[config.mk]
export PLATFORM = asap7
export DESIGN_NAME = keypad_scan_ctrl
export DESIGN_NICKNAME = d
export VERILOG_FILES = /design/src/rtl/keypad_scan_ctrl.sv
export SDC_FILE = /design/constraint.sdc
export NUM_CORES = 1
export LEC_CHECK = 0
export BUFFER_PORTS_ARGS = -buffer_cell BUFx2_ASAP7_75t_R
export CAP_MARGIN = 0
export CORE_MARGIN = 2.5
export CORE_UTILIZATION = 65
export CORNER = BC
export DETAILED_ROUTE_END_ITERATION = 8
export PLACE_DENSITY = 0.86
export SLEW_MARGIN = 20
export SYNTH_ARGS = -nofsm -noshare
export SYNTH_HDL_FRONTEND = slang
export SYNTH_SLANG_ARGS = --single-unit
export TNS_END_PERCENT = 10
[constraint.sdc]
# times in ps, capacitances in fF
create_clock -name clkms -period 650 [get_ports clkms]
set_input_delay 130 -clock clkms [delete_from_list [all_inputs] [get_ports clkms]]
set_output_delay 130 -clock clkms [all_outputs]
set_load 0.5 [all_outputs]
[src/rtl/keypad_scan_ctrl.sv]
// 4x4 keypad scanner: one-hot row strobe with programmable dwell, per-key debounce,
// and a small FIFO of press codes behind a valid/ready handshake.
module keypad_scan_ctrl #(
    parameter int unsigned SETTLE_TICKS = 1,
    parameter int unsigned DEBOUNCE_CNT = 4,
    parameter int unsigned FIFO_DEPTH   = 4
) (
    input  logic        clkms,
    input  logic        rst_n,
    input  logic [3:0]  col,
    output logic [3:0]  row,
    output logic        key_valid,
    output logic [3:0]  key_code,
    input  logic        key_ready,
    output logic [15:0] key_held,
    output logic        overflow,
    input  logic        clr_ovf
);

    localparam int unsigned DW = (SETTLE_TICKS > 0) ? $clog2(SETTLE_TICKS + 1) : 1;
    localparam int unsigned CW = $clog2(DEBOUNCE_CNT + 1);
    localparam int unsigned PW = $clog2(FIFO_DEPTH);
    localparam int unsigned NW = PW + 1;

    logic [DW-1:0] dwell_q, dwell_d;
    logic [3:0]    row_q, row_d;
    logic [CW-1:0] cnt_q [16];
    logic [CW-1:0] cnt_d [16];
    logic [15:0]   held_q, held_d;
    logic [15:0]   rise;
    logic [3:0]    mem_q [FIFO_DEPTH];
    logic [PW-1:0] wr_q, wr_d, rd_q, rd_d;
    logic [NW-1:0] count_q, count_d;
    logic          ovf_q, ovf_d;

    logic          sample;
    logic [1:0]    row_idx;
    logic          push_req, lost_multi, push, pop, full, lost;
    logic [3:0]    ev_code;

    always_comb begin
        sample  = (dwell_q == DW'(SETTLE_TICKS));
        dwell_d = sample ? '0 : dwell_q + 1'b1;
        row_d   = sample ? {row_q[2:0], row_q[3]} : row_q;
        row_idx = 2'd0;
        for (int r = 0; r < 4; r++) begin
            if (row_q[r]) row_idx = 2'(r);
        end
    end

    // Only keys on the row being sampled move; everything else holds.
    always_comb begin
        cnt_d  = cnt_q;
        held_d = held_q;
        rise   = '0;
        for (int k = 0; k < 16; k++) begin
            if (sample && (row_idx == 2'(k / 4))) begin
                if (col[k % 4] != held_q[k]) begin
                    if (cnt_q[k] == CW'(DEBOUNCE_CNT - 1)) begin
                        held_d[k] = ~held_q[k];
                        cnt_d[k]  = '0;
                        rise[k]   = ~held_q[k];
                    end else begin
                        cnt_d[k] = cnt_q[k] + 1'b1;
                    end
                end else begin
                    cnt_d[k] = '0;
                end
            end
        end
    end

    // Lowest key index wins; further presses on the same sample are lost.
    always_comb begin
        push_req   = 1'b0;
        lost_multi = 1'b0;
        ev_code    = 4'd0;
        for (int k = 0; k < 16; k++) begin
            if (rise[k]) begin
                if (!push_req) begin
                    push_req = 1'b1;
                    ev_code  = 4'(k);
                end else begin
                    lost_multi = 1'b1;
                end
            end
        end
    end

    always_comb begin
        pop  = (count_q != '0) && key_ready;
        full = (count_q == NW'(FIFO_DEPTH));
        push = push_req && (!full || pop);
        lost = lost_multi || (push_req && !push);
        wr_d = push ? wr_q + 1'b1 : wr_q;
        rd_d = pop ? rd_q + 1'b1 : rd_q;
        case ({push, pop})
            2'b10:   count_d = count_q + 1'b1;
            2'b01:   count_d = count_q - 1'b1;
            default: count_d = count_q;
        endcase
        ovf_d = lost ? 1'b1 : (clr_ovf ? 1'b0 : ovf_q);
    end

    always_ff @(posedge clkms or negedge rst_n) begin
        if (!rst_n) begin
            dwell_q <= '0;
            row_q   <= 4'b0001;
            cnt_q   <= '{default: '0};
            held_q  <= '0;
            mem_q   <= '{default: '0};
            wr_q    <= '0;
            rd_q    <= '0;
            count_q <= '0;
            ovf_q   <= 1'b0;
        end else begin
            dwell_q <= dwell_d;
            row_q   <= row_d;
            cnt_q   <= cnt_d;
            held_q  <= held_d;
            if (push) mem_q[wr_q] <= ev_code;
            wr_q    <= wr_d;
            rd_q    <= rd_d;
            count_q <= count_d;
            ovf_q   <= ovf_d;
        end
    end

    always_comb begin
        row       = row_q;
        key_held  = held_q;
        key_valid = (count_q != '0);
        key_code  = key_valid ? mem_q[rd_q] : 4'd0;
        overflow  = ovf_q;
    end

endmodule

==> impl_metrics.ini <==
[yosys]
ys_warn_count = 1
synth.avg_cell_area_sq_um = 0.138
synth-async-reset-ratio = 1.00
syn_inst = 590
synthFlopType = DFFASRHQNx1
synth_top_cells_by_area = DFFASRHQNx1 (43%), NOR2x1 (5.3%), INVx1 (4.7%)
ys_ff_latch = 93
ys_seq_area_frac = 0.433
ys_types = 42
synth_top_area_cell = DFFASRHQNx1
synth_top_cell_area_share = 0.433
syn_area_sq_um = 81.4

[clocking]
clk_pin_slew_worst_paths_ps = 20
cts_inserted_buffers = 9
clk_path_buf_depth = 2
h-tree-depth = 3
postCtsSetupRepairBufs = 0
cts_sinks = 93
tritoncts = done
clk-insertion-delay-late_ps = 49
clockRootBuffer = BUFx4
post_cts_hold_buffer_count = 0
cts_resized = 0

[floorplan]
io_pins = 34
die_x_um = 16.2
initial_utilization = 0.678
fp-row-count = 40
die_y_um = 16.2
core_sq_um = 120
die_area_sq_um = 262

[timing]
finalHoldViolCount = 0
fmax_ghz = 2.66
slew_viol_final = 0
worst_pin_slew_ps = 219
rsz0062_at_grt = no
setup-tns-final_ps = 0
setup_slack_ps = 274
skew_ps = 3.86
period_minus_slack_ps = 376
slew_headroom = 0.317
finalSetupViolations = 0
fin_crit_sh = 0.579
hold_ws_ps = 39.5

[cells_and_area]
fill_cells = 582
antenna_cells = 0
regArea_sq_um = 35.3
layout-area-overhead-vs-synth_pct = 10.2
mostFrequentLayoutCells = DFFASRHQNx1 (93), TIEHIx1 (93), INVx1 (88)
drive_above_1_share = 0.207
stdcell_area_sq_um = 89.7
nNetsFinal = 705
multi_input_area_sq_um = 39.3
utilization = 0.747
layout.cells.non_filler = 781

[placement]
dpl_cell_area_sq_um = 87.4
finalWeightedCongestion = 0.581
io_buffers = 33
numPlacedInstances = 764
place_ws_ps = 278
dp_hpwl_um = 1070

[power_and_ir_drop]
total_power_mw = 0.677
leakage_nw = 49.9
power_density_nw_per_um2 = 7540
ir_drop_mv = 6.50

[flow_run]
maxCapViolations = 0

[route]
ant_nets = 0
wl_per_cell_um = 1.82
drt_iter0_drc = 199
wl_m2_um = 507
wirelength_um = 1430
dr.pass1.iters = 3
viasPerCell = 7.06
post-route-drc-count = 0
wl_m3_um = 727
dr_wl_m4_um = 155
via_count = 5515

[critical_path]
worstPathArrival_ps = 412
end_kind = register
startpoint_type = register
crit_type = register to register
cp.required_ps = 685
path_max_fanout = 32

[global_route]
grt_max_degree = 69
grt_pass1_wl_um = 2380
grt_overflow = 0
grt_pass1_vias = 4957
grt_use_total = 0.0671

[hold_path]
worstHoldPathType = register to register

[outcome]
outcome = finished, final reports clean
-- Yosys cell counts (17+ instances only) --
cell / instances
BUFx2: 26
INVx1: 88
NOR2x1: 49
DFFASRHQNx1: 93
OAI21x1: 28
AND3x1: 42
AO21x1: 40
AOI21x1: 17
NAND2x1: 22
OR3x1: 25
AND4x1: 21
OA21x2: 35
-- state kept, by name (all words and copies together), names as in the netlist --
register / count
overflow: 1
wr_q: 2
cnt_q: 48
key_held: 16
count_q: 3
dwell_q: 1
rd_q: 2
row: 4
mem_q: 16
-- logic make-up after synthesis --
logic type	share of synthesized area
compound gates	0.208
flops	0.433
simple gates	0.232
xor+xnor	0.0417
fa+ha+maj	0.00161
other cells	0.000537
buf+inv	0.0834
-- power breakdown --
group / switching, mW / internal (mW)
clock: 0.0707 / 0.0597
sequential: 0.0583 / 0.232
combinational: 0.117 / 0.138
-- metal layers --
layer / up-vias / share of wire / GRT usage
M7: - / 0 / 0
M6: 0 / 0 / 0
M5: 0 / 0.024 / 0.0194
M4: 31 / 0.11 / 0.0216
M3: 325 / 0.51 / 0.135
M2: 3042 / 0.36 / 0.151
M1: 2117 / - / -
-- critical path, cell delays in order (launching register included) --
cell and delay, ps:
DFFASRHQNx1 79, INVx1 20, AND4x1 78, OA21x2 42, OR3x2 34, OA31x2 40, NAND2x1 34, OA21x2 23
-- final timing paths --
check	from	to	slack, ps	cells past startpoint
worst max-delay path	dwell_q	mem_q[12]	274	7
worst min register to register	cnt_q[38]	cnt_q[38]	40	1
worst min-delay path	cnt_q[38]	cnt_q[38]	40	1
worst max register to register	dwell_q	mem_q[12]	274	7
min in group asynchronous	rst_n	key_held[6]	87	1
max in group asynchronous	rst_n	row[0]	462	3
-- area by class of cell --
type / instances / area share
multi-input cells: 375 / 0.439
tie cells: 93 / 0.0454
inverters: 89 / 0.0439
repair buffers: 36 / 0.0340
clock buffers: 12 / 0.0167
flip-flops and latches: 93 / 0.393
well taps: 80 / 0.0260
clock inverters: 3 / 0.00244
Note: power is estimated with default switching activity, not from simulation.
